This design was run with a modified .lib file in place of the original IHP SG13G2 PDK's. Gate delays, capacitances and power were changed (see the excerpt below), so these are not the results of the original IHP SG13G2. The PDK's .lef, .gds and wire RC files are unchanged.

$ cat src/rtl/pic_host_sequencer_if.sv
`default_nettype none
// ============================================================================
// pic_host_sequencer_if
// Groups the host-side request/status signals and the 8259 PIC bus pins
// driven by pic_host_sequencer. The master modport is the sequencer view;
// the slave modport is the view of whatever sits opposite (CPU logic + PIC).
// Revision: 1.0
// ============================================================================
interface pic_host_sequencer_if;
  // Host side
  logic       start;
  logic       init_done;
  logic       busy;
  logic       eoi_req;
  logic       mask_wr;
  logic [7:0] mask_val;
  logic [7:0] vector;
  logic       vector_valid;
  // PIC bus
  logic       chip_select;
  logic       A0;
  logic       write_flag;
  logic       read_flag;
  logic       INTA;
  logic [7:0] data_out;
  logic       data_oe;
  logic [7:0] data_in;
  logic       INT_Flag;

  modport master (
    input  start, eoi_req, mask_wr, mask_val, data_in, INT_Flag,
    output init_done, busy, vector, vector_valid,
    output chip_select, A0, write_flag, read_flag, INTA, data_out, data_oe
  );

  modport slave (
    output start, eoi_req, mask_wr, mask_val, data_in, INT_Flag,
    input  init_done, busy, vector, vector_valid,
    input  chip_select, A0, write_flag, read_flag, INTA, data_out, data_oe
  );
endinterface
`default_nettype wire

$ cat src/rtl/pic_host_sequencer.sv
`default_nettype none
// ============================================================================
// pic_host_sequencer
// Clocked host-side master for the 8259 PIC bus. On start it writes ICW1,
// ICW2, optional ICW3, optional ICW4 and OCW1 back to back; afterwards it
// arbitrates INTA service > EOI (OCW2 0x20) > runtime mask (OCW1) writes.
// All bus outputs are registered, decoded from the next FSM state.
// Optional feature macro: PIC_SEQ_AEOI_EN -- auto-EOI: ICW4 gets bit1 set,
// eoi_req is ignored and no OCW2 is ever issued.
// Revision: 1.0
// ============================================================================
module pic_host_sequencer #(
  parameter logic [7:0] ICW1_VAL   = 8'h13,
  parameter logic [7:0] ICW2_VAL   = 8'h08,
  parameter logic [7:0] ICW3_VAL   = 8'h00,
  parameter logic [7:0] ICW4_VAL   = 8'h01,
  parameter logic [7:0] OCW1_VAL   = 8'h00,
  parameter int         STROBE_CYC = 2
) (
  input  wire logic             clk,
  input  wire logic             rst_n,
  pic_host_sequencer_if.master  bus
);

  typedef enum logic [3:0] {
    S_IDLE     = 4'd0,
    S_W_SETUP  = 4'd1,
    S_W_STROBE = 4'd2,
    S_W_HOLD   = 4'd3,
    S_W_RECOV  = 4'd4,
    S_I_P1     = 4'd5,
    S_I_GAP    = 4'd6,
    S_I_P2     = 4'd7,
    S_I_REL    = 4'd8,
    S_I_RECOV  = 4'd9
  } state_t;

  localparam logic [2:0] c_STEP_ICW1 = 3'd0;
  localparam logic [2:0] c_STEP_ICW2 = 3'd1;
  localparam logic [2:0] c_STEP_ICW3 = 3'd2;
  localparam logic [2:0] c_STEP_ICW4 = 3'd3;
  localparam logic [2:0] c_STEP_OCW1 = 3'd4;

  localparam logic [7:0] c_EOI_CMD     = 8'h20;
  localparam logic [3:0] c_STROBE_LAST = 4'(STROBE_CYC - 1);
  localparam logic       c_SNGL        = ICW1_VAL[1];
  localparam logic       c_IC4         = ICW1_VAL[0];

  logic w_eoi_req;

`ifdef PIC_SEQ_AEOI_EN
  localparam logic [7:0] c_ICW4_BYTE = ICW4_VAL | 8'h02;
  assign w_eoi_req = 1'b0;
`else
  localparam logic [7:0] c_ICW4_BYTE = ICW4_VAL;
  logic r_init_done;
  assign w_eoi_req = bus.eoi_req & r_init_done;
`endif

`ifdef PIC_SEQ_AEOI_EN
  logic r_init_done;
`endif

  // Init step that follows s, skipping ICW3 in single mode and ICW4 without IC4
  function automatic logic [2:0] f_next_step(input logic [2:0] s);
    case (s)
      c_STEP_ICW1: f_next_step = c_STEP_ICW2;
      c_STEP_ICW2: f_next_step = !c_SNGL ? c_STEP_ICW3 :
                                 (c_IC4 ? c_STEP_ICW4 : c_STEP_OCW1);
      c_STEP_ICW3: f_next_step = c_IC4 ? c_STEP_ICW4 : c_STEP_OCW1;
      default:     f_next_step = c_STEP_OCW1;
    endcase
  endfunction

  function automatic logic [7:0] f_step_byte(input logic [2:0] s);
    case (s)
      c_STEP_ICW1: f_step_byte = ICW1_VAL;
      c_STEP_ICW2: f_step_byte = ICW2_VAL;
      c_STEP_ICW3: f_step_byte = ICW3_VAL;
      c_STEP_ICW4: f_step_byte = c_ICW4_BYTE;
      default:     f_step_byte = OCW1_VAL;
    endcase
  endfunction

  state_t     r_state, w_state_nxt;
  logic [3:0] r_cnt, w_cnt_nxt;
  logic [2:0] r_step, w_step_nxt;
  logic       r_in_init, w_in_init_nxt;
  logic       r_job_a0, w_job_a0_nxt;
  logic [7:0] r_job_data, w_job_data_nxt;
  logic       r_init_req;
  logic [2:0] r_eoi_cnt;
  logic       r_mask_pend;
  logic [7:0] r_mask_reg;

  logic       w_init_grant, w_eoi_grant, w_mask_grant, w_init_fin, w_vec_cap;
  logic       w_start_ok, w_mask_wr, w_int_req;
  logic [2:0] w_step_after;

  logic       r_cs_n, r_a0, r_wr_n, r_inta_n, r_oe, r_busy, r_vvalid;
  logic [7:0] r_dout, r_vector;
  logic       w_in_write;

  // A start is honoured only when no init is pending or running
  assign w_start_ok   = bus.start & ~r_in_init & ~r_init_req;
  assign w_mask_wr    = bus.mask_wr & r_init_done;
  assign w_int_req    = bus.INT_Flag & r_init_done;
  assign w_step_after = f_next_step(r_step);

  // State register
  always_ff @(posedge clk or negedge rst_n) begin
    if (!rst_n) r_state <= S_IDLE;
    else        r_state <= w_state_nxt;
  end

  // Next-state, job selection and arbitration
  always_comb begin
    w_state_nxt    = r_state;
    w_cnt_nxt      = r_cnt;
    w_step_nxt     = r_step;
    w_in_init_nxt  = r_in_init;
    w_job_a0_nxt   = r_job_a0;
    w_job_data_nxt = r_job_data;
    w_init_grant   = 1'b0;
    w_eoi_grant    = 1'b0;
    w_mask_grant   = 1'b0;
    w_init_fin     = 1'b0;
    w_vec_cap      = 1'b0;
    case (r_state)
      S_IDLE: begin
        if (r_init_req) begin
          w_init_grant   = 1'b1;
          w_in_init_nxt  = 1'b1;
          w_step_nxt     = c_STEP_ICW1;
          w_job_a0_nxt   = 1'b0;
          w_job_data_nxt = ICW1_VAL;
          w_state_nxt    = S_W_SETUP;
        end else if (w_int_req) begin
          w_cnt_nxt   = c_STROBE_LAST;
          w_state_nxt = S_I_P1;
        end else if (r_init_done && (r_eoi_cnt != 3'd0)) begin
          w_eoi_grant    = 1'b1;
          w_job_a0_nxt   = 1'b0;
          w_job_data_nxt = c_EOI_CMD;
          w_state_nxt    = S_W_SETUP;
        end else if (r_init_done && r_mask_pend) begin
          w_mask_grant   = 1'b1;
          w_job_a0_nxt   = 1'b1;
          w_job_data_nxt = r_mask_reg;
          w_state_nxt    = S_W_SETUP;
        end
      end
      S_W_SETUP: begin
        w_cnt_nxt   = c_STROBE_LAST;
        w_state_nxt = S_W_STROBE;
      end
      S_W_STROBE: begin
        if (r_cnt == 4'd0) w_state_nxt = S_W_HOLD;
        else               w_cnt_nxt   = r_cnt - 4'd1;
      end
      S_W_HOLD: begin
        w_state_nxt = S_W_RECOV;
        w_init_fin  = r_in_init & (r_step == c_STEP_OCW1);
      end
      S_W_RECOV: begin
        // Init writes chain directly so nothing can be granted mid-init
        if (r_in_init && (r_step != c_STEP_OCW1)) begin
          w_step_nxt     = w_step_after;
          w_job_a0_nxt   = 1'b1;
          w_job_data_nxt = f_step_byte(w_step_after);
          w_state_nxt    = S_W_SETUP;
        end else begin
          w_in_init_nxt = 1'b0;
          w_state_nxt   = S_IDLE;
        end
      end
      S_I_P1: begin
        if (r_cnt == 4'd0) w_state_nxt = S_I_GAP;
        else               w_cnt_nxt   = r_cnt - 4'd1;
      end
      S_I_GAP: begin
        w_cnt_nxt   = c_STROBE_LAST;
        w_state_nxt = S_I_P2;
      end
      S_I_P2: begin
        if (r_cnt == 4'd0) begin
          w_vec_cap   = 1'b1;
          w_state_nxt = S_I_REL;
        end else begin
          w_cnt_nxt = r_cnt - 4'd1;
        end
      end
      S_I_REL:   w_state_nxt = S_I_RECOV;
      S_I_RECOV: w_state_nxt = S_IDLE;
      default:   w_state_nxt = S_IDLE;
    endcase
  end

  // Sequencing registers: strobe counter, init step and the latched job
  always_ff @(posedge clk or negedge rst_n) begin
    if (!rst_n) begin
      r_cnt      <= 4'd0;
      r_step     <= c_STEP_ICW1;
      r_in_init  <= 1'b0;
      r_job_a0   <= 1'b0;
      r_job_data <= 8'h00;
    end else begin
      r_cnt      <= w_cnt_nxt;
      r_step     <= w_step_nxt;
      r_in_init  <= w_in_init_nxt;
      r_job_a0   <= w_job_a0_nxt;
      r_job_data <= w_job_data_nxt;
    end
  end

  // Pending requests; a request in its own grant clock survives the grant
  always_ff @(posedge clk or negedge rst_n) begin
    if (!rst_n) begin
      r_init_req  <= 1'b0;
      r_init_done <= 1'b0;
      r_eoi_cnt   <= 3'd0;
      r_mask_pend <= 1'b0;
      r_mask_reg  <= 8'h00;
    end else begin
      if (w_start_ok)        r_init_req <= 1'b1;
      else if (w_init_grant) r_init_req <= 1'b0;

      if (w_start_ok)      r_init_done <= 1'b0;
      else if (w_init_fin) r_init_done <= 1'b1;

      if (w_start_ok) begin
        r_eoi_cnt <= 3'd0;
      end else if (w_eoi_req && !w_eoi_grant) begin
        if (r_eoi_cnt != 3'd7) r_eoi_cnt <= r_eoi_cnt + 3'd1;
      end else if (!w_eoi_req && w_eoi_grant) begin
        r_eoi_cnt <= r_eoi_cnt - 3'd1;
      end

      if (w_start_ok) begin
        r_mask_pend <= 1'b0;
      end else if (w_mask_wr) begin
        r_mask_pend <= 1'b1;
        r_mask_reg  <= bus.mask_val;
      end else if (w_mask_grant) begin
        r_mask_pend <= 1'b0;
      end
    end
  end

  assign w_in_write = (w_state_nxt == S_W_SETUP) || (w_state_nxt == S_W_STROBE) ||
                      (w_state_nxt == S_W_HOLD);

  // Bus outputs registered from the state being entered
  always_ff @(posedge clk or negedge rst_n) begin
    if (!rst_n) begin
      r_cs_n   <= 1'b1;
      r_wr_n   <= 1'b1;
      r_inta_n <= 1'b1;
      r_a0     <= 1'b0;
      r_dout   <= 8'h00;
      r_oe     <= 1'b0;
      r_busy   <= 1'b0;
      r_vvalid <= 1'b0;
      r_vector <= 8'h00;
    end else begin
      r_cs_n   <= ~w_in_write;
      r_wr_n   <= ~(w_state_nxt == S_W_STROBE);
      r_inta_n <= ~((w_state_nxt == S_I_P1) || (w_state_nxt == S_I_P2));
      r_oe     <= w_in_write;
      if (w_in_write || (w_state_nxt == S_W_RECOV)) begin
        r_a0   <= w_job_a0_nxt;
        r_dout <= w_job_data_nxt;
      end else begin
        r_a0   <= 1'b0;
        r_dout <= 8'h00;
      end
      r_busy   <= (w_state_nxt != S_IDLE);
      r_vvalid <= (w_state_nxt == S_I_REL);
      if (w_vec_cap) r_vector <= bus.data_in;
    end
  end

  assign bus.chip_select  = r_cs_n;
  assign bus.A0           = r_a0;
  assign bus.write_flag   = r_wr_n;
  assign bus.read_flag    = 1'b1;
  assign bus.INTA         = r_inta_n;
  assign bus.data_out     = r_dout;
  assign bus.data_oe      = r_oe;
  assign bus.init_done    = r_init_done;
  assign bus.busy         = r_busy;
  assign bus.vector       = r_vector;
  assign bus.vector_valid = r_vvalid;

endmodule
`default_nettype wire

$ cat src/flat_wrapper.sv
// flat-port wrapper written by rule: the top's interface ports become plain ports
module pic_host_sequencer_flat 
#(
  parameter logic [7:0] ICW1_VAL   = 8'h13,
  parameter logic [7:0] ICW2_VAL   = 8'h08,
  parameter logic [7:0] ICW3_VAL   = 8'h00,
  parameter logic [7:0] ICW4_VAL   = 8'h01,
  parameter logic [7:0] OCW1_VAL   = 8'h00,
  parameter int         STROBE_CYC = 2
)
  (clk, rst_n, bus_start, bus_eoi_req, bus_mask_wr, bus_mask_val, bus_data_in, bus_INT_Flag, bus_init_done, bus_busy, bus_vector, bus_vector_valid, bus_chip_select, bus_A0, bus_write_flag, bus_read_flag, bus_INTA, bus_data_out, bus_data_oe);
  pic_host_sequencer_if bus_i ();
  input  wire logic clk;
  input  wire logic rst_n;
  input wire logic [$bits(bus_i.start)-1:0] bus_start;
  input wire logic [$bits(bus_i.eoi_req)-1:0] bus_eoi_req;
  input wire logic [$bits(bus_i.mask_wr)-1:0] bus_mask_wr;
  input wire logic [$bits(bus_i.mask_val)-1:0] bus_mask_val;
  input wire logic [$bits(bus_i.data_in)-1:0] bus_data_in;
  input wire logic [$bits(bus_i.INT_Flag)-1:0] bus_INT_Flag;
  output wire logic [$bits(bus_i.init_done)-1:0] bus_init_done;
  output wire logic [$bits(bus_i.busy)-1:0] bus_busy;
  output wire logic [$bits(bus_i.vector)-1:0] bus_vector;
  output wire logic [$bits(bus_i.vector_valid)-1:0] bus_vector_valid;
  output wire logic [$bits(bus_i.chip_select)-1:0] bus_chip_select;
  output wire logic [$bits(bus_i.A0)-1:0] bus_A0;
  output wire logic [$bits(bus_i.write_flag)-1:0] bus_write_flag;
  output wire logic [$bits(bus_i.read_flag)-1:0] bus_read_flag;
  output wire logic [$bits(bus_i.INTA)-1:0] bus_INTA;
  output wire logic [$bits(bus_i.data_out)-1:0] bus_data_out;
  output wire logic [$bits(bus_i.data_oe)-1:0] bus_data_oe;
  assign bus_i.start = bus_start;
  assign bus_i.eoi_req = bus_eoi_req;
  assign bus_i.mask_wr = bus_mask_wr;
  assign bus_i.mask_val = bus_mask_val;
  assign bus_i.data_in = bus_data_in;
  assign bus_i.INT_Flag = bus_INT_Flag;
  assign bus_init_done = bus_i.init_done;
  assign bus_busy = bus_i.busy;
  assign bus_vector = bus_i.vector;
  assign bus_vector_valid = bus_i.vector_valid;
  assign bus_chip_select = bus_i.chip_select;
  assign bus_A0 = bus_i.A0;
  assign bus_write_flag = bus_i.write_flag;
  assign bus_read_flag = bus_i.read_flag;
  assign bus_INTA = bus_i.INTA;
  assign bus_data_out = bus_i.data_out;
  assign bus_data_oe = bus_i.data_oe;
  pic_host_sequencer #(.ICW1_VAL(ICW1_VAL), .ICW2_VAL(ICW2_VAL), .ICW3_VAL(ICW3_VAL), .ICW4_VAL(ICW4_VAL), .OCW1_VAL(OCW1_VAL), .STROBE_CYC(STROBE_CYC)) u_core (.clk(clk), .rst_n(rst_n), .bus(bus_i));
endmodule
$ cat config.mk
export PLATFORM = ihp-sg13g2
export DESIGN_NAME = pic_host_sequencer_flat
export DESIGN_NICKNAME = d
export VERILOG_FILES = /design/src/rtl/pic_host_sequencer_if.sv /design/src/rtl/pic_host_sequencer.sv /design/src/flat_wrapper.sv
export SDC_FILE = /design/constraint.sdc
export NUM_CORES = 1
export LEC_CHECK = 0
export BUFFER_PORTS_ARGS = -buffer_cell sg13g2_buf_2
export CELL_PAD_IN_SITES_DETAIL_PLACEMENT = 0
export CELL_PAD_IN_SITES_GLOBAL_PLACEMENT = 2
export CORE_ASPECT_RATIO = 1.4
export CORE_MARGIN = 25
export CORE_UTILIZATION = 35
export DETAILED_ROUTE_END_ITERATION = 10
export LIB_FILES = /design/modified/sg13g2_stdcell_typ_1p20V_25C.lib
export PLACE_DENSITY = 0.83
export SLEW_MARGIN = 20
export SYNTH_ARGS = -nofsm -noshare
export SYNTH_HDL_FRONTEND = slang
export SYNTH_SLANG_ARGS = --single-unit
$ cat constraint.sdc
create_clock -name clk -period 1.7 [get_ports clk]
set_input_delay 0.085 -clock clk [delete_from_list [all_inputs] [get_ports clk]]
set_output_delay 0.085 -clock clk [all_outputs]
set_load 0.01 [all_outputs]
$ cat ihp-sg13g2_excerpts/config.mk
# Some lines of ihp-sg13g2/config.mk
# The design's config.mk overrides what is set with ?=.
export DONT_USE_CELLS += \
sg13g2_lgcp_1 \
sg13g2_sighold \
sg13g2_slgcp_1 \
sg13g2_dfrbp_2
export IO_PLACER_V ?= Metal2
export IO_PLACER_H ?= Metal3
export CORE_MARGIN ?= 17.5
export PLACE_DENSITY ?= 0.65
export MIN_ROUTING_LAYER    ?= Metal2
export MAX_ROUTING_LAYER    ?= Metal5
$ cat ihp-sg13g2_excerpts/tech.lef
# Some lines of ihp-sg13g2/lef/sg13g2_tech.lef
LAYER Metal1
  TYPE ROUTING ;
  DIRECTION HORIZONTAL ;
  PITCH 0.42 ;
  WIDTH 0.16 ;
END Metal1
LAYER Metal2
  TYPE ROUTING ;
  DIRECTION VERTICAL ;
  PITCH 0.48 ;
  WIDTH 0.20 ;
END Metal2
LAYER Metal3
  TYPE ROUTING ;
  DIRECTION HORIZONTAL ;
  PITCH 0.42 ;
  WIDTH 0.20 ;
END Metal3
LAYER Metal4
  TYPE ROUTING ;
  DIRECTION VERTICAL ;
  PITCH 0.48 ;
  WIDTH 0.20 ;
END Metal4
LAYER Metal5
  TYPE ROUTING ;
  DIRECTION HORIZONTAL ;
  PITCH 0.42 ;
  WIDTH 0.20 ;
END Metal5
# Some lines of ihp-sg13g2/lef/sg13g2_stdcell.lef
SITE CoreSite
  CLASS CORE ;
  SIZE 0.48 BY 3.78 ;
END CoreSite
$ cat ihp-sg13g2_excerpts/setRC.tcl
# Some lines of ihp-sg13g2/setRC.tcl
# Resistance in kohm and capacitance in pF, per um of wire. Final timing uses extracted values instead.
set_layer_rc -layer Metal2 -resistance 2.53519E-03 -capacitance 1.69121E-04
set_layer_rc -layer Metal3 -resistance 1.54329E-03 -capacitance 1.82832E-04
set_layer_rc -layer Metal4 -resistance 6.31424E-04 -capacitance 1.66454E-04
set_layer_rc -layer Metal5 -resistance 6.84051E-04 -capacitance 8.57431E-05
set_wire_rc -signal -resistance 2.07259E-03 -capacitance 1.73072E-04
set_wire_rc -clock -resistance 2.48603E-03 -capacitance 1.44812E-04
$ cat ihp-sg13g2_excerpts/modified/cells.lib
/* Modified .lib (not the original IHP SG13G2 values) */
/* Excerpt of the modified library that the flow read. It holds, for a selection of cell families,
   the type with the most total area after synthesis (run 1). Some cells of the worst setup path
   after layout (run 1) are included. Some of that path's arcs have their delay table, with only the
   index points near the path's slews and loads. Where several tables fit an arc's edges, the
   slowest sets its delay; tables that set no delay on this path are left out. Further tables are
   examples, with their first few index points only. Everything else is left out. */
/* /design/modified/sg13g2_stdcell_typ_1p20V_25C.lib (modified) */
library (sg13g2_stdcell_typ_1p20V_25C) {
  delay_model : table_lookup;
  capacitive_load_unit (1,pf);
  leakage_power_unit : "1pW";
  time_unit : "1ns";
  voltage_unit : "1V";
  input_threshold_pct_fall : 50;
  input_threshold_pct_rise : 50;
  nom_voltage : 1.2;
  output_threshold_pct_fall : 50;
  output_threshold_pct_rise : 50;
  slew_lower_threshold_pct_fall : 20;
  slew_lower_threshold_pct_rise : 20;
  slew_upper_threshold_pct_fall : 80;
  slew_upper_threshold_pct_rise : 80;
  power_lut_template (POWER_7x7ds1) {
    variable_1 : input_transition_time;
    variable_2 : total_output_net_capacitance;
  }
  lu_table_template (TIMING_DELAY_7x7ds1) {
    variable_1 : input_net_transition;
    variable_2 : total_output_net_capacitance;
  }
  power_lut_template (passive_POWER_7x1ds1) {
    variable_1 : input_transition_time;
  }
  cell (sg13g2_a21oi_1) {
    area : 9.072;
    cell_leakage_power : 144.241;
    pin (Y) {
      direction : "output";
      function : "!((A1*A2)+B1)";
    }
    pin (A1) {
      direction : "input";
      capacitance : 0.00289336;
      rise_capacitance : 0.00286648;
      fall_capacitance : 0.00292024;
    }
    pin (A2) {
      direction : "input";
      capacitance : 0.00292751;
      rise_capacitance : 0.00297199;
      fall_capacitance : 0.00288303;
    }
    pin (B1) {
      direction : "input";
      capacitance : 0.00276316;
      rise_capacitance : 0.00283085;
      fall_capacitance : 0.00269548;
    }
  }
  cell (sg13g2_a221oi_1) {
    area : 14.5152;
    pin (Y) {
      direction : "output";
      function : "!((A1*A2)+(B1*B2)+C1)";
      timing () {
        related_pin : "B1";
        timing_sense : negative_unate;
        timing_type : combinational;
        when : "(A1 * !A2 * B2 * !C1)";
        cell_rise (TIMING_DELAY_7x7ds1) {
          index_1 ("0.0186, 0.0966, 0.174, 0.3294");
          index_2 ("0.001, 0.0234");
          values ( \
            "0.126929, 0.393989", \
            "0.1624, 0.433514", \
            "0.188309, 0.46805", \
            "0.226018, 0.535032" \
          );
        }
      }
      timing () {
        related_pin : "C1";
        timing_sense : negative_unate;
        timing_type : combinational;
        when : "(A1 * !A2 * !B1 * !B2)";
        cell_fall (TIMING_DELAY_7x7ds1) {
          index_1 ("0.174, 0.3294");
          index_2 ("0.001, 0.0234, 0.039");
          values ( \
            "0.0849213, 0.210504, 0.268822", \
            "0.108565, 0.280904, 0.355199" \
          );
        }
      }
    }
    pin (A1) {
      direction : "input";
      capacitance : 0.00284789;
      rise_capacitance : 0.0028236;
      fall_capacitance : 0.00287218;
    }
    pin (A2) {
      direction : "input";
      capacitance : 0.00288237;
      rise_capacitance : 0.00292873;
      fall_capacitance : 0.00283602;
    }
    pin (B1) {
      direction : "input";
      capacitance : 0.00280755;
      rise_capacitance : 0.00279956;
      fall_capacitance : 0.00281554;
    }
    pin (B2) {
      direction : "input";
      capacitance : 0.00289977;
      rise_capacitance : 0.00296184;
      fall_capacitance : 0.0028377;
    }
    pin (C1) {
      direction : "input";
      capacitance : 0.00274166;
      rise_capacitance : 0.00281604;
      fall_capacitance : 0.00266729;
    }
  }
  cell (sg13g2_and2_1) {
    area : 9.072;
    cell_leakage_power : 214.672;
    pin (X) {
      direction : "output";
      function : "(A*B)";
      timing () {
        related_pin : "A";
        timing_sense : positive_unate;
        timing_type : combinational;
        cell_rise (TIMING_DELAY_7x7ds1) {
          index_1 ("0.0186, 0.0966");
          index_2 ("0.001, 0.0234");
          values ( \
            "0.0861867, 0.175607", \
            "0.128033, 0.218719" \
          );
        }
      }
    }
    pin (A) {
      direction : "input";
      capacitance : 0.00213575;
      rise_capacitance : 0.00213727;
      fall_capacitance : 0.00213422;
    }
    pin (B) {
      direction : "input";
      capacitance : 0.00213034;
      rise_capacitance : 0.00217518;
      fall_capacitance : 0.0020855;
    }
  }
  cell (sg13g2_buf_1) {
    area : 7.2576;
    cell_leakage_power : 132.38;
    pin (X) {
      direction : "output";
      function : "A";
    }
    pin (A) {
      direction : "input";
      capacitance : 0.00242183;
      rise_capacitance : 0.00245322;
      fall_capacitance : 0.00239043;
    }
  }
  cell (sg13g2_buf_2) {
    area : 9.072;
    pin (X) {
      direction : "output";
      function : "A";
      timing () {
        related_pin : "A";
        timing_sense : positive_unate;
        timing_type : combinational;
        cell_rise (TIMING_DELAY_7x7ds1) {
          index_1 ("0.0966, 0.174, 0.3294");
          index_2 ("0.001, 0.0468, 0.078");
          values ( \
            "0.118756, 0.209198, 0.264719", \
            "0.149521, 0.241845, 0.297451", \
            "0.194046, 0.291741, 0.346441" \
          );
        }
      }
    }
    pin (A) {
      direction : "input";
      capacitance : 0.00280261;
      rise_capacitance : 0.00284941;
      fall_capacitance : 0.00275581;
    }
  }
  cell (sg13g2_dfrbpq_1) {
    area : 48.9888;
    cell_leakage_power : 638.145;
    pin (Q) {
      direction : "output";
      function : "IQ";
    }
    pin (CLK) {
      direction : "input";
      capacitance : 0.00288047;
      rise_capacitance : 0.00308812;
      fall_capacitance : 0.0026382;
      internal_power () {
        rise_power (passive_POWER_7x1ds1) {
          index_1 ("0.0186, 0.0966, 0.174");
          values ( \
            "0.0108259, 0.0104473, 0.0104732" \
          );
        }
      }
    }
    pin (D) {
      direction : "input";
      capacitance : 0.0014764;
      rise_capacitance : 0.00146591;
      fall_capacitance : 0.00148691;
    }
    pin (RESET_B) {
      direction : "input";
      capacitance : 0.00529013;
      rise_capacitance : 0.00530045;
      fall_capacitance : 0.00528152;
    }
    ff (IQ,IQN) {
      clear : "RESET_B'";
      clocked_on : "CLK";
      next_state : "D";
    }
  }
  cell (sg13g2_dfrbpq_2) {
    area : 50.8032;
    pin (Q) {
      direction : "output";
      function : "IQ";
      timing () {
        related_pin : "CLK";
        timing_sense : non_unate;
        timing_type : rising_edge;
        cell_fall (TIMING_DELAY_7x7ds1) {
          index_1 ("0.0186, 0.0966");
          index_2 ("0.001, 0.0468, 0.078");
          values ( \
            "0.225175, 0.309378, 0.356708", \
            "0.275904, 0.36001, 0.407391" \
          );
        }
      }
    }
    pin (CLK) {
      direction : "input";
      capacitance : 0.00289022;
      rise_capacitance : 0.00309823;
      fall_capacitance : 0.00264754;
    }
    pin (D) {
      direction : "input";
      capacitance : 0.00148021;
      rise_capacitance : 0.00146986;
      fall_capacitance : 0.00149057;
    }
    pin (RESET_B) {
      direction : "input";
      capacitance : 0.00533595;
      rise_capacitance : 0.00534672;
      fall_capacitance : 0.00532697;
    }
    ff (IQ,IQN) {
      clear : "RESET_B'";
      clocked_on : "CLK";
      next_state : "D";
    }
  }
  cell (sg13g2_inv_1) {
    area : 5.4432;
    cell_leakage_power : 93.8748;
    pin (Y) {
      direction : "output";
      function : "!(A)";
      timing () {
        related_pin : "A";
        timing_sense : negative_unate;
        timing_type : combinational;
        cell_rise (TIMING_DELAY_7x7ds1) {
          index_1 ("0.0186, 0.0966, 0.174");
          index_2 ("0.001, 0.0234");
          values ( \
            "0.0215929, 0.0891417", \
            "0.0418251, 0.133748", \
            "0.0519323, 0.169082" \
          );
        }
      }
    }
    pin (A) {
      direction : "input";
      capacitance : 0.00318287;
      rise_capacitance : 0.00324031;
      fall_capacitance : 0.00312544;
    }
  }
  cell (sg13g2_mux2_1) {
    area : 18.144;
    cell_leakage_power : 495.141;
    pin (X) {
      direction : "output";
      function : "(!S*A0)+(S*A1)";
      timing () {
        related_pin : "A0";
        timing_sense : positive_unate;
        timing_type : combinational;
        cell_rise (TIMING_DELAY_7x7ds1) {
          index_1 ("0.0186, 0.0966, 0.174");
          index_2 ("0.001, 0.0234, 0.039");
          values ( \
            "0.0629876, 0.119291, 0.154682", \
            "0.0913016, 0.14787, 0.183338", \
            "0.110569, 0.16785, 0.203431" \
          );
        }
      }
      internal_power () {
        related_pin : "S";
        rise_power (POWER_7x7ds1) {
          index_1 ("0.0186, 0.0966");
          index_2 ("0.001, 0.0234, 0.039");
          values ( \
            "0.00780602, 0.00813334, 0.00815699", \
            "0.00772747, 0.00803819, 0.00808841" \
          );
        }
      }
    }
    pin (A0) {
      direction : "input";
      capacitance : 0.00228005;
      rise_capacitance : 0.00231487;
      fall_capacitance : 0.00224523;
    }
    pin (A1) {
      direction : "input";
      capacitance : 0.00236538;
      rise_capacitance : 0.00240006;
      fall_capacitance : 0.0023307;
    }
    pin (S) {
      direction : "input";
      capacitance : 0.00414125;
      rise_capacitance : 0.0041792;
      fall_capacitance : 0.0041033;
    }
  }
  cell (sg13g2_nand2_1) {
    area : 7.2576;
    cell_leakage_power : 127.556;
    pin (Y) {
      direction : "output";
      function : "!(A*B)";
      internal_power () {
        related_pin : "B";
        rise_power (POWER_7x7ds1) {
          index_1 ("0.0186, 0.0966");
          index_2 ("0.001, 0.0234, 0.039");
          values ( \
            "0.00220587, 0.00237271, 0.0023448", \
            "0.00203336, 0.00221878, 0.00222465" \
          );
        }
      }
    }
    pin (A) {
      direction : "input";
      capacitance : 0.0026262;
      rise_capacitance : 0.00266415;
      fall_capacitance : 0.00258824;
    }
    pin (B) {
      direction : "input";
      capacitance : 0.00271009;
      rise_capacitance : 0.00281739;
      fall_capacitance : 0.00260278;
    }
  }
  cell (sg13g2_nand2b_1) {
    area : 9.072;
    pin (Y) {
      direction : "output";
      function : "!(!A_N*B)";
      timing () {
        related_pin : "A_N";
        timing_sense : positive_unate;
        timing_type : combinational;
        cell_fall (TIMING_DELAY_7x7ds1) {
          index_1 ("0.0186, 0.0966");
          index_2 ("0.001, 0.0234, 0.039");
          values ( \
            "0.0626503, 0.158686, 0.222765", \
            "0.0948581, 0.191487, 0.25572" \
          );
        }
      }
    }
    pin (A_N) {
      direction : "input";
      capacitance : 0.00204038;
      rise_capacitance : 0.00206761;
      fall_capacitance : 0.00201316;
    }
    pin (B) {
      direction : "input";
      capacitance : 0.00275309;
      rise_capacitance : 0.00286078;
      fall_capacitance : 0.00264541;
    }
  }
  cell (sg13g2_nor2_1) {
    area : 7.2576;
    cell_leakage_power : 100.337;
    pin (Y) {
      direction : "output";
      function : "!(A+B)";
    }
    pin (A) {
      direction : "input";
      capacitance : 0.00285824;
      rise_capacitance : 0.00283145;
      fall_capacitance : 0.00288503;
    }
    pin (B) {
      direction : "input";
      capacitance : 0.00274392;
      rise_capacitance : 0.0028132;
      fall_capacitance : 0.00267462;
    }
  }
  cell (sg13g2_nor4_2) {
    area : 21.7728;
    pin (Y) {
      direction : "output";
      function : "!(A+B+C+D)";
      timing () {
        related_pin : "D";
        timing_sense : negative_unate;
        timing_type : combinational;
        cell_rise (TIMING_DELAY_7x7ds1) {
          index_1 ("0.0186, 0.0966");
          index_2 ("0.001, 0.0468, 0.078");
          values ( \
            "0.0815683, 0.445287, 0.687259", \
            "0.113364, 0.478846, 0.721752" \
          );
        }
      }
    }
    pin (A) {
      direction : "input";
      capacitance : 0.00541335;
      rise_capacitance : 0.00535081;
      fall_capacitance : 0.00547588;
    }
    pin (B) {
      direction : "input";
      capacitance : 0.00537413;
      rise_capacitance : 0.00535782;
      fall_capacitance : 0.00539043;
    }
    pin (C) {
      direction : "input";
      capacitance : 0.00533174;
      rise_capacitance : 0.00535814;
      fall_capacitance : 0.00530533;
    }
    pin (D) {
      direction : "input";
      capacitance : 0.00520193;
      rise_capacitance : 0.00537556;
      fall_capacitance : 0.0050283;
    }
  }
  cell (sg13g2_o21ai_1) {
    area : 9.072;
    cell_leakage_power : 226.686;
    pin (Y) {
      direction : "output";
      function : "!((A1+A2)*B1)";
      timing () {
        related_pin : "A2";
        timing_sense : negative_unate;
        timing_type : combinational;
        cell_fall (TIMING_DELAY_7x7ds1) {
          index_1 ("0.0186, 0.0966, 0.174");
          index_2 ("0.001, 0.0234");
          values ( \
            "0.0373563, 0.126989", \
            "0.0594373, 0.160304", \
            "0.0715077, 0.187769" \
          );
        }
      }
    }
    pin (A1) {
      direction : "input";
      capacitance : 0.00273096;
      rise_capacitance : 0.00280599;
      fall_capacitance : 0.00265593;
    }
    pin (A2) {
      direction : "input";
      capacitance : 0.00270589;
      rise_capacitance : 0.00285731;
      fall_capacitance : 0.00255446;
    }
    pin (B1) {
      direction : "input";
      capacitance : 0.0025998;
      rise_capacitance : 0.00267269;
      fall_capacitance : 0.00252691;
    }
  }
  cell (sg13g2_or4_1) {
    area : 14.5152;
    cell_leakage_power : 230.843;
    pin (X) {
      direction : "output";
      function : "(A+B+C+D)";
      timing () {
        related_pin : "A";
        timing_sense : positive_unate;
        timing_type : combinational;
        cell_rise (TIMING_DELAY_7x7ds1) {
          index_1 ("0.0186, 0.0966");
          index_2 ("0.001, 0.0234");
          values ( \
            "0.05404, 0.109753", \
            "0.088504, 0.144094" \
          );
        }
      }
    }
    pin (A) {
      direction : "input";
      capacitance : 0.00258785;
      rise_capacitance : 0.00260102;
      fall_capacitance : 0.00257468;
    }
    pin (B) {
      direction : "input";
      capacitance : 0.00249715;
      rise_capacitance : 0.00253225;
      fall_capacitance : 0.00246206;
    }
    pin (C) {
      direction : "input";
      capacitance : 0.00246439;
      rise_capacitance : 0.00251537;
      fall_capacitance : 0.00241342;
    }
    pin (D) {
      direction : "input";
      capacitance : 0.00238229;
      rise_capacitance : 0.00248657;
      fall_capacitance : 0.00227801;
    }
  }
  cell (sg13g2_tiehi) {
    area : 7.2576;
    cell_leakage_power : 107.422;
    pin (L_HI) {
      direction : "output";
      function : "1";
    }
  }
  cell (sg13g2_xnor2_1) {
    area : 14.5152;
    cell_leakage_power : 253.197;
    pin (Y) {
      direction : "output";
      function : "!(A^B)";
      timing () {
        related_pin : "A";
        timing_sense : non_unate;
        timing_type : combinational;
        cell_rise (TIMING_DELAY_7x7ds1) {
          index_1 ("0.0186, 0.0966");
          index_2 ("0.001, 0.0234, 0.039");
          values ( \
            "0.0799623, 0.27403, 0.40623", \
            "0.120449, 0.321317, 0.454052" \
          );
        }
      }
    }
    pin (A) {
      direction : "input";
      capacitance : 0.004385;
      rise_capacitance : 0.00441088;
      fall_capacitance : 0.00435911;
    }
    pin (B) {
      direction : "input";
      capacitance : 0.00396888;
      rise_capacitance : 0.0039855;
      fall_capacitance : 0.00395227;
    }
  }
}
The following results are with the modified .lib, not the original.
======== Use of the excerpt's cells after synthesis (run 1) ========
cells by type
  library cell                   count  area (µm²)
  dfrbpq_1                       58     2841.4
  mux2_1                         18     326.6
  nand2_1                        26     188.7
  o21ai_1                        19     172.4
  a21oi_1                        15     136.1
  nor2_1                         18     130.6
  a221oi_1                       8      116.1
  inv_1                          20     108.9
  nand2b_1                       6      54.4
  buf_1                          7      50.8
  nor4_2                         2      43.5
  or4_1                          3      43.5
  and2_1                         4      36.3
  xnor2_1                        1      14.5
  buf_2                          1      9.1
  tiehi                          1      7.3
  types not in the excerpt (20)  59     647.6
  total                          266    4927.8

======== Cell delays on the worst setup path of the routed design (run 1) ========
Extracted parasitics: loads include the wires, and delays are computed at the effective capacitance, not at the whole load.
launch
  kind .................................... reg-to-reg
  launch clock arrival .................... 0.4344 ns
arc by arc
  library cell  pins      edge in and out  wire delay to the input (ns)  input transition (ns)  load capacitance (pF)  arc delay (ns)
  dfrbpq_2      CLK -> Q  rise -> fall     0.0000                        0.0425                 0.0254                 0.2854
  buf_8         A -> X    fall -> fall     0.0001                        0.0692                 0.0103                 0.1148
  nand2b_1      A_N -> Y  fall -> fall     0.0001                        0.0270                 0.0120                 0.1134
  nor4_2        D -> Y    fall -> rise     0.0001                        0.0812                 0.0152                 0.2198
  a221oi_1      C1 -> Y   rise -> fall     0.0003                        0.2410                 0.0082                 0.1423
  a221oi_1      B1 -> Y   fall -> rise     0.0001                        0.1296                 0.0110                 0.2964
  buf_2         A -> X    rise -> rise     0.0001                        0.2757                 0.0219                 0.2222
  o21ai_1       A2 -> Y   rise -> fall     0.0003                        0.0786                 0.0080                 0.0852
  nor2b_1       B_N -> Y  fall -> fall     0.0001                        0.0688                 0.0053                 0.1192
end of the path
  data arrival time ....................... 2.0344 ns
  required time ........................... 1.9790 ns
  setup slack ............................. -0.0554 ns

The following results are with the modified .lib, not the original.
==> results.md, run 1 <==
- Status: finished with violations
- Violated checks: max-fanout violations, negative setup slack
- Max_cap viols: 0
- Setup Viol. Count Final: 13
- Achievable clock frequency: 570 MHz
- Final slew viol count: 0
- Hold Vio Cnt, Final: 0
- WL/cell: 24.6 um
- DRT antenna net count: 0
- Num CTS Buffers: 17
- Initial Utilization: 36.3%
- CTS sink cnt: 58
- Syn avg cell area: 18.5 sq um
- Multi-input gate area: 1940 sq um
- Grt ovf: 0
- Clk slew on worst S/H paths: 0.04 ns
- Core Region: 13,600 sq um
- PD cells: 803 nW/um^2
- Final core occ: 49.7%
- N_diodes: 0
- Power Internal: 3.91 mW
- DR iter-0 viols: 83
- GP Congestion: 0.494
- RSZ-0062 raised after global routing: true
- Leak: 822 nW
- Syn_nets: 288
- Final worst setup slack: -0.0553 ns
- FILL cells: 788
- Drt pass-1 iters: 4
- Rows: 36
- Drt drc: 0
- Wirelength, routed: 10,500 um
- Rel. slew slack: 88.8%
- CTS tree: done
- Clk_skew: 0.00395 ns
- Sw power: 1.51 mW
- Storage cell area: 2850 sq um
- Vias in the first global route: 2,454
- Non-filler cells, final: 427
- Most common cell after layout, fill and taps aside: buf_1
- Maximum vdd drop: 0.0112 V
- Crit start category: flop
- Post-DP HPWL: 7820 um
- Pin count of the biggest net entering global routing: 17
- Critical path fanouts, max: 5
- CTS HTree Levels: 4
- Well tap count: 0
- Die X: 150 um
- Dpl cells: 370
- Register bit total from synthesis: 58
- Root buffer cell: buf_4
- Combinational share of power: 33.9%
- WP data required: 1.98 ns
- Sequential area share after synthesis: 57.7%
- Gate Count Post-Synth: 266
- Max Root-Sink Buffers: 2
- Layout cell share with drive strength beyond 1: 24.1%
- Area delta synth->final: 37.0%
- Total negative slack: -0.327 ns
- Cell area after synthesis: 4930 sq um
- Worst Hold Path Cells: 5
- Yosys cell types: 36
- Period minus WS final: 1.76 ns
- I/O Buffers: 45
- Post-DR vias/cell: 5.82
- Yosys warning count: 1
- Global-route usage over all layers: 4.98%
- Largest cells by area after synthesis: dfrbpq_1 58%, mux2_1 6.6%, nand2_1 3.8%
- Worst path arrival time: 2.03 ns
- Sw frac: 27.8%
- Die area: 28,600 sq um
- Sequential share of power: 45.8%
- Fin crit share: 103%
- Clock power share: 20.3%
- Commonest non-fill, non-tap cells in the layout: 65 x buf_1, 58 x buf_2, 52 x dfrbpq_1, 26 x inv_1, 25 x nand2_1
- Vias post-DR: 2,485
- Slew @ Worst Pin: 0.281 ns
- Nets: 445
- Setup crit end kind: flop
- First-pass GRT wire length: 15,700 um
- Chip height: 190 um
- I/O pin count: 47
- Pins over their fanout limit: 1
- Initial antenna violation count: 0
- Clock Latency Late Sink: 0.44 ns
- Top-area cell type share of the netlist area: 57.7%
- Dominant cell type by area after synthesis: dfrbpq_1
- Reg2Reg Depth: 8
- Hold Crit Class: input pin to flop
- Kind of critical path: flop to flop
-- final timing paths --
kind | startpoint | endpoint | slack, ns
worst max-delay path | u_core.r_state[0] | u_core.bus.data_out[3] | -0.06
worst min-delay path | bus_INT_Flag | u_core.r_state[2] | 0.13
min in group asynchronous | rst_n | u_core.r_job_data[7] | 0.46
worst max register to register | u_core.r_state[0] | u_core.bus.data_out[3] | -0.06
worst min register to register | u_core.r_job_data[7] | u_core.r_job_data[7] | 0.37
max in group asynchronous | rst_n | u_core.r_job_data[4] | 0.72
-- metal layers --
layer   up-vias  GRT usage [%]  wire (um)
Metal5        -              0          0
Metal4        0          0.111        415
Metal3       72           7.08       4080
Metal2     1118           13.4       5990
Metal1     1295              -          -
-- logic make-up (layout without fill, tap and decap cells) --
kind of cell    after synthesis  after routing  share of synthesized area [%]
compound gates               53             53                           11.3
other cells                   1              1                          0.147
simple gates                105            105                           19.7
flops                        58             58                           57.7
mux                          18             18                           6.63
xor+xnor                      2              2                          0.589
buf+inv                      29            190                           3.90
-- cell usage after synthesis, drive strengths merged --
master	instances
a21o	6
a21oi	16
a221oi	8
a22oi	4
and2	4
and3	2
and4	2
buf	9
dfrbpq	58
inv	20
mux2	18
nand2	27
nand2b	6
nand3	10
nand3b	2
nand4	2
nor2	19
nor2b	10
nor3	7
nor4	6
o21ai	19
or2	3
or3	2
or4	3
tiehi	1
xnor2	1
xor2	1
-- final cells by class --
type / count / area share [%]
sequential: 58 / 42.3
timing repair buffer: 147 / 21.0
inverter: 20 / 1.61
clock buffer: 17 / 5.81
multi-input combinational: 178 / 28.7
clock inverter: 6 / 0.484
tie: 1 / 0.108
-- per-stage QoR --
step	setup WS (ns)	hold WS, ns	total power, mW	cell area, sq um
floorplan	0.0127	0.195	3.39	4930
global placement	-0.0457	0.290	4.09	5810
detailed placement	-0.120	0.292	4.10	5810
CTS	-0.0578	0.111	5.32	6640
global route	-0.211	0.134	5.72	6750
finish	-0.0553	0.131	5.42	6750
-- critical path: stages (launching register included) --
cell      delay, ns
dfrbpq_2       0.29
buf_8          0.11
nand2b_1       0.11
nor4_2         0.22
a221oi_1       0.14
a221oi_1       0.30
buf_2          0.22
o21ai_1        0.09
nor2b_1        0.12
-- power by group through the flow --
stage          sequential, mW  combinational [mW]  clock (mW)
4_1_cts                  2.48                1.72        1.12
6_report                 2.48                1.83        1.10
5_1_grt                  2.51                2.02        1.18
2_1_floorplan            2.49               0.896           0
3_5_place_dp             2.49                1.61           0
3_3_place_gp             2.49                1.61           0
-- repair_timing --
| item | in CTS | in global routing |
|---|---|---|
| hold buffers | 19 | 0 |
| setup buffers | 8 | 8 |
| resized for setup | 6 | 15 |
| pin swaps | 6 | 17 |
| setup endpoints to repair | 19 | 22 |
| endpoints found under the hold margin | 23 | 0 |
(Power assumes the default switching activity.)
==> run 2: changes to the inputs <==
- REMOVE_ABC_BUFFERS: default -> 1
The following results are with the modified .lib, not the original.
==> run 2 against run 1 <==
Effect of this change: clock power is essentially flat; flip-flop and latch count is the same; hold slack lost 0.018 ns; design area shrank 0.51%; critical endpoint is now u_core.bus.data_out[2]; critical path type unchanged; via count shrank 2.5%; clock-buffer cell count is the same; global-route usage grew 0.17 points; combinational power shrank 4%; the flow still finishes with violations (max-fanout violations, negative setup slack); highest routed layer unchanged; critical path depth is the same; sequential power is essentially flat; register-to-register slack gained 0.05 ns.
==> results.md, run 2 (synthesis results as in run 1) <==
- Fin crit share: 100%
- Hold Vio Cnt, Final: 0
- Achievable clock frequency: 586 MHz
- FILL cells: 822
- Slew @ Worst Pin: 0.331 ns
- FF-to-FF End: u_core.bus.data_out[2]
- Root buffer cell: buf_4
- CTS sink cnt: 58
- Kind of critical path: flop to flop
- Power Internal: 3.85 mW
- Max_cap viols: 0
- Final core occ: 49.4%
- Largest stage delay on the critical path: 0.30 ns
- First-pass GRT wire length: 16,200 um
- Metal4 wire len: 202 um
- Worst Setup SP: u_core.r_state[0]
- Final total power: 5.35 mW
- Setup crit end kind: flop
- DRT antenna net count: 0
- Pins over their fanout limit: 1
- Violated checks: max-fanout violations, negative setup slack
- Reg2Reg Depth: 8
- Metal3 WL post-DR: 3860 um
- I/O pin count: 47
- Initial antenna violation count: 0
- Clock power share: 20.9%
- N_diodes: 0
- Post-DR vias/cell: 5.69
- WL/cell: 24.3 um
- Rows: 36
- R2r setup slk: -0.006 ns
- PD cells: 796 nW/um^2
- Most common cell after layout, fill and taps aside: buf_1
- Post-DP HPWL: 7860 um
- DR iter-0 viols: 97
- RSZ-0062 raised after global routing: true
- Critical path fanouts, max: 7
- Crit path top cell by count: o21ai_1
- Storage cell area: 2850 sq um
- Status: finished with violations
- Nets: 444
- Period minus WS final: 1.71 ns
- Leak: 813 nW
- Worst path arrival time: 1.99 ns
- Total negative slack: -0.00599 ns
- Num CTS Buffers: 17
- Reg-to-Reg Start: u_core.r_state[0]
- WP data required: 1.99 ns
- Core Region: 13,600 sq um
- CTS HTree Levels: 4
- Drt drc: 0
- Worst Min Path Start: bus_INT_Flag
- Vias post-DR: 2,424
- Crit start category: flop
- Die X: 150 um
- Area delta synth->final: 36.3%
- Layout cell share with drive strength beyond 1: 24.2%
- Commonest non-fill, non-tap cells in the layout: 67 x buf_1, 57 x buf_2, 51 x dfrbpq_1, 26 x inv_1, 26 x nand2_1
- Clk slew on worst S/H paths: 0.04 ns
- Final slew viol count: 0
- Initial Utilization: 36.3%
- GP Congestion: 0.483
- Crit-path slowest cell: dfrbpq_2
- Multi-input gate area: 1950 sq um
- Placed Area: 5720 sq um
- Grt ovf: 0
- CP Capture Point: u_core.bus.data_out[2]
- Combinational share of power: 32.8%
- Pin count of the biggest net entering global routing: 17
- Place WS: -0.124 ns
- Max Root-Sink Buffers: 2
- Sequential share of power: 46.4%
- Global-route usage over all layers: 5.15%
- I/O Buffers: 45
- Setup Viol. Count Final: 1
- Vias in the first global route: 2,462
- Chip height: 190 um
- Sw frac: 27.9%
- CTS tree: done
- Rel. slew slack: 86.8%
- Clock Latency Late Sink: 0.45 ns
- Final worst setup slack: -0.00599 ns
- Drt pass-1 iters: 4
- Hold Crit Class: input pin to flop
- Clk_skew: 0.00573 ns
- Sw power: 1.49 mW
- Crit path cell chain: buf_1 > o21ai_1 > a21oi_1 > a21o_1 > a221oi_1 > buf_2 > o21ai_1 > nor2b_1
- Wirelength, routed: 10,400 um
- Well tap count: 0
- Maximum vdd drop: 0.00520 V
- Wire length on Metal2: 6290 um
- Final Cell Area: 6720 sq um
- Die area: 28,600 sq um
## run 2: metal layers
layer	share of wire (%)	track usage, %	up-vias
Metal1	-	-	1291
Metal2	61	14.5	1087
Metal3	37	6.88	46
Metal4	2.0	0	0
Metal5	0	0	-
## run 2: how the worst min path moves through the flow
stage	to	slack, ns	cells past startpoint
after floorplan	u_core.r_eoi_cnt[2]	0.19	1
after global placement	u_core.r_mask_reg[1]	0.29	2
after detailed placement	u_core.bus.vector[1]	0.29	2
after CTS	u_core.r_state[2]	0.09	5
after global routing	u_core.r_eoi_cnt[0]	0.12	6
final	u_core.r_state[2]	0.11	5
## run 2: final cells by class
cell class              count  share of cell area, %
clock buffers              17                   5.84
clock inverters             6                  0.486
inverters                  20                   1.62
multi-input cells         178                   29.0
flip-flops and latches     58                   42.5
tie cells                   1                  0.108
repair buffers            146                   20.5
## run 2: power by group through the flow
stage / combinational, mW / sequential [mW] / clock, mW
global route: 1.96 / 2.51 / 1.20
CTS: 1.66 / 2.48 / 1.13
global placement: 1.54 / 2.49 / 0
floorplan: 0.808 / 2.53 / 0
finish: 1.75 / 2.48 / 1.11
detailed placement: 1.56 / 2.49 / 0
## run 2: what timing repair did
| item | CTS | global route |
|---|---|---|
| endpoints found under the setup margin | 16 | 32 |
| pin swaps | 7 | 16 |
| gates resized for setup | 11 | 15 |
| hold buffers | 19 | 0 |
| setup buffers | 11 | 14 |
| hold endpoints to repair | 23 | 0 |
## run 2: through the flow
stage / hold slack [ns] / instances
4_1_cts: 0.0941 / 415
6_report: 0.113 / 426
5_1_grt: 0.122 / 426
2_1_floorplan: 0.195 / 257
3_5_place_dp: 0.291 / 362
3_3_place_gp: 0.289 / 362
## run 2: critical path, delay by kind of cell, from the launching register on
family	cells	cell delay, ns
AOI/OAI and AO/OA	5	0.75
and+or+nand+nor	1	0.11
DFF	1	0.30
buffers and inverters	2	0.39
==> run 3: changes to the inputs <==
- ABC_AREA: default -> 1
- CORE_UTILIZATION: 35 -> 33
- CTS_BUF_LIST: default -> sg13g2_buf_16
- HOLD_SLACK_MARGIN: default -> 0.15
- PLACE_DENSITY: 0.83 -> 0.81
The following results are with the modified .lib, not the original.
==> run 3 against run 2 <==
Effect of this change: the flow finishes with violations (max-fanout violations); die area rose by 5.5%; non-clock buffer count fell by 55; combinational power fell by 3%; flip-flop and latch count did not move; wire length fell by 5.1%; sequential share of layout area fell by 0.20 points; clock skew rose by 0.012 ns; design area rose by 0.27%; first-iteration DRC count rose by 12%; global-route usage fell by 0.47 points; critical endpoint is now u_core.bus.data_out[0]; largest cell class unchanged.
==> results.md, run 3 <==
- Setup Viol. Count Final: 0
- Drt drc: 0
- Cell area after synthesis: 5010 sq um
- Worst path arrival time: 1.67 ns
- CTS sink cnt: 58
- Largest cells by area after synthesis: dfrbpq_1 57%, nand2_1 8.8%, inv_1 5.9%
- Global-route usage over all layers: 4.69%
- Wire length on Metal2: 6100 um
- Clk_skew: 0.0174 ns
- Rel. slew slack: 88.9%
- Max_cap viols: 0
- Post-DP HPWL: 7620 um
- Post-synth top cells: 61 x nand2_1, 58 x dfrbpq_1, 54 x inv_1
- Crit start category: flop
- Wirelength, routed: 9820 um
- Final hold slack: 0.150 ns
- Maximum vdd drop: 0.0141 V
- Area delta synth->final: 34.4%
- Worst Min Path Start: bus_start
- Top-area cell type share of the netlist area: 56.7%
- Period minus WS final: 1.53 ns
- DR iter-0 viols: 109
- Worst Setup SP: u_core.r_state[1]
- Yosys warning count: 1
- I/O Buffers: 45
- Setup crit end kind: flop
- Sequential area share after synthesis: 56.7%
- Rows: 38
- Well tap count: 0
- Commonest non-fill, non-tap cells in the layout: 59 x inv_1, 57 x nand2_1, 54 x dfrbpq_1, 48 x buf_2, 32 x nand3_1
- Yosys cell types: 24
- Gate Count Post-Synth: 308
- Clk slew on worst S/H paths: 0.03 ns
- Num CTS Buffers: 17
- Die X: 154 um
- Final core occ: 45.2%
- Die area: 30,200 sq um
- Achievable clock frequency: 652 MHz
- Root buffer cell: buf_16
- Layout cell share with drive strength beyond 1: 25.1%
- Leak: 977 nW
- Core Region: 14,900 sq um
- Critical path fanouts, max: 8
- First-pass GRT wire length: 15,500 um
- DRT antenna net count: 0
- CTS tree: done
- Final slew viol count: 0
- Metal3 WL post-DR: 3620 um
- Initial Utilization: 33.6%
- Fin crit share: 90.2%
- Pins over their fanout limit: 1
- GP Congestion: 0.502
- Max Root-Sink Buffers: 2
- Metal4 wire len: 99 um
- N_diodes: 0
- I/O pin count: 47
- Hold Vio Cnt, Final: 0
- WP data required: 1.84 ns
- Syn avg cell area: 16.3 sq um
- PD cells: 926 nW/um^2
- WL/cell: 23.4 um
- Vias in the first global route: 2,387
- Clock Latency Late Sink: 0.29 ns
- Nets: 437
- Count leader, synth: nand2_1
- Vias post-DR: 2,267
- Status: finished with violations
- Kind of critical path: flop to flop
- CTS HTree Levels: 4
- Most common cell after layout, fill and taps aside: inv_1
- Hold Crit Class: input pin to flop
- Pin count of the biggest net entering global routing: 17
- Grt ovf: 0
- Slew @ Worst Pin: 0.278 ns
- Post-DR vias/cell: 5.41
- Register bit total from synthesis: 58
- Drt pass-1 iters: 4
- Ys flop type: dfrbpq_1
- RSZ-0062 raised after global routing: false
- Initial antenna violation count: 0
- Final Cell Area: 6730 sq um
- Dominant cell type by area after synthesis: dfrbpq_1
- Reg-to-Reg Start: u_core.r_state[1]
- Chip height: 196 um
- Violated checks: max-fanout violations
- Placed Area: 5540 sq um
[run 3: power by group]
group	internal, mW	total, mW	switching, mW
clock network	1.40	1.94	0.542
registers	2.46	2.60	0.146
logic	0.743	1.69	0.950
[run 3: cell families after synthesis]
group	share of synthesized area (%)
AO/OA/AOI/OAI	5.83
XOR/XNOR	0.290
buffers and inverters	7.32
flip-flops	56.7
multiplexers	7.17
other	0.145
AND/OR/NAND/NOR	22.5
[run 3: routing by layer]
metal / global-route usage (%) / vias to the layer above / share of wire [%]
Metal5: 0 / - / 0
Metal4: 0 / 0 / 1.0
Metal3: 6.38 / 15 / 37
Metal2: 13.1 / 1021 / 62
Metal1: - / 1231 / -
[run 3: final cells by class]
class                   count  area [sq um]
repair buffers             91           918
multi-input cells         186          1820
clock inverters             6          32.7
tie cells                   1          7.26
fillers                   910          8160
flip-flops and latches     58          2850
clock buffers              17           771
inverters                  60           339
[run 3: critical path, stage by stage (launching register included)]
cell,delay (ns)
dfrbpq_2,0.27
inv_1,0.07
nand2_2,0.07
nor2_2,0.14
nand2_2,0.10
inv_2,0.05
nand2_2,0.07
inv_2,0.06
nand2_2,0.05
nand3_1,0.07
inv_2,0.04
nand2_2,0.04
nand3_1,0.13
buf_8,0.16
nand2_1,0.04
inv_1,0.04
[run 3: per-stage QoR]
stage,power [mW],std cells,TNS (ns),worst slack (ns)
floorplan,3.61,305,0,0.290
global placement,4.15,370,0,0.00335
detailed placement,4.16,370,-0.0367,-0.0148
CTS,6.16,413,0,0.0937
global route,6.60,419,0,0.00224
finish,6.23,419,0,0.167
[run 3: path summary, 6_finish.rpt]
kind / end / depth (start not counted) / slack [ns]
setup / recovery: u_core.bus.data_out[0] / 15 / 0.17
hold / removal: u_core.r_mask_pend / 4 / 0.15
setup reg to reg: u_core.bus.data_out[0] / 15 / 0.17
hold reg to reg: u_core.r_mask_reg[1] / 1 / 0.37
max in group asynchronous: u_core.r_job_data[1] / 3 / 0.94
min in group asynchronous: u_core.bus.busy / 2 / 0.30
[run 3: what timing repair did]
action	4_1_cts	5_1_grt
setup buffers	3	6
gates resized for setup	0	14
setup endpoints to repair	7	9
endpoints found under the hold margin	17	0
pin swaps	1	8
hold buffers	17	0
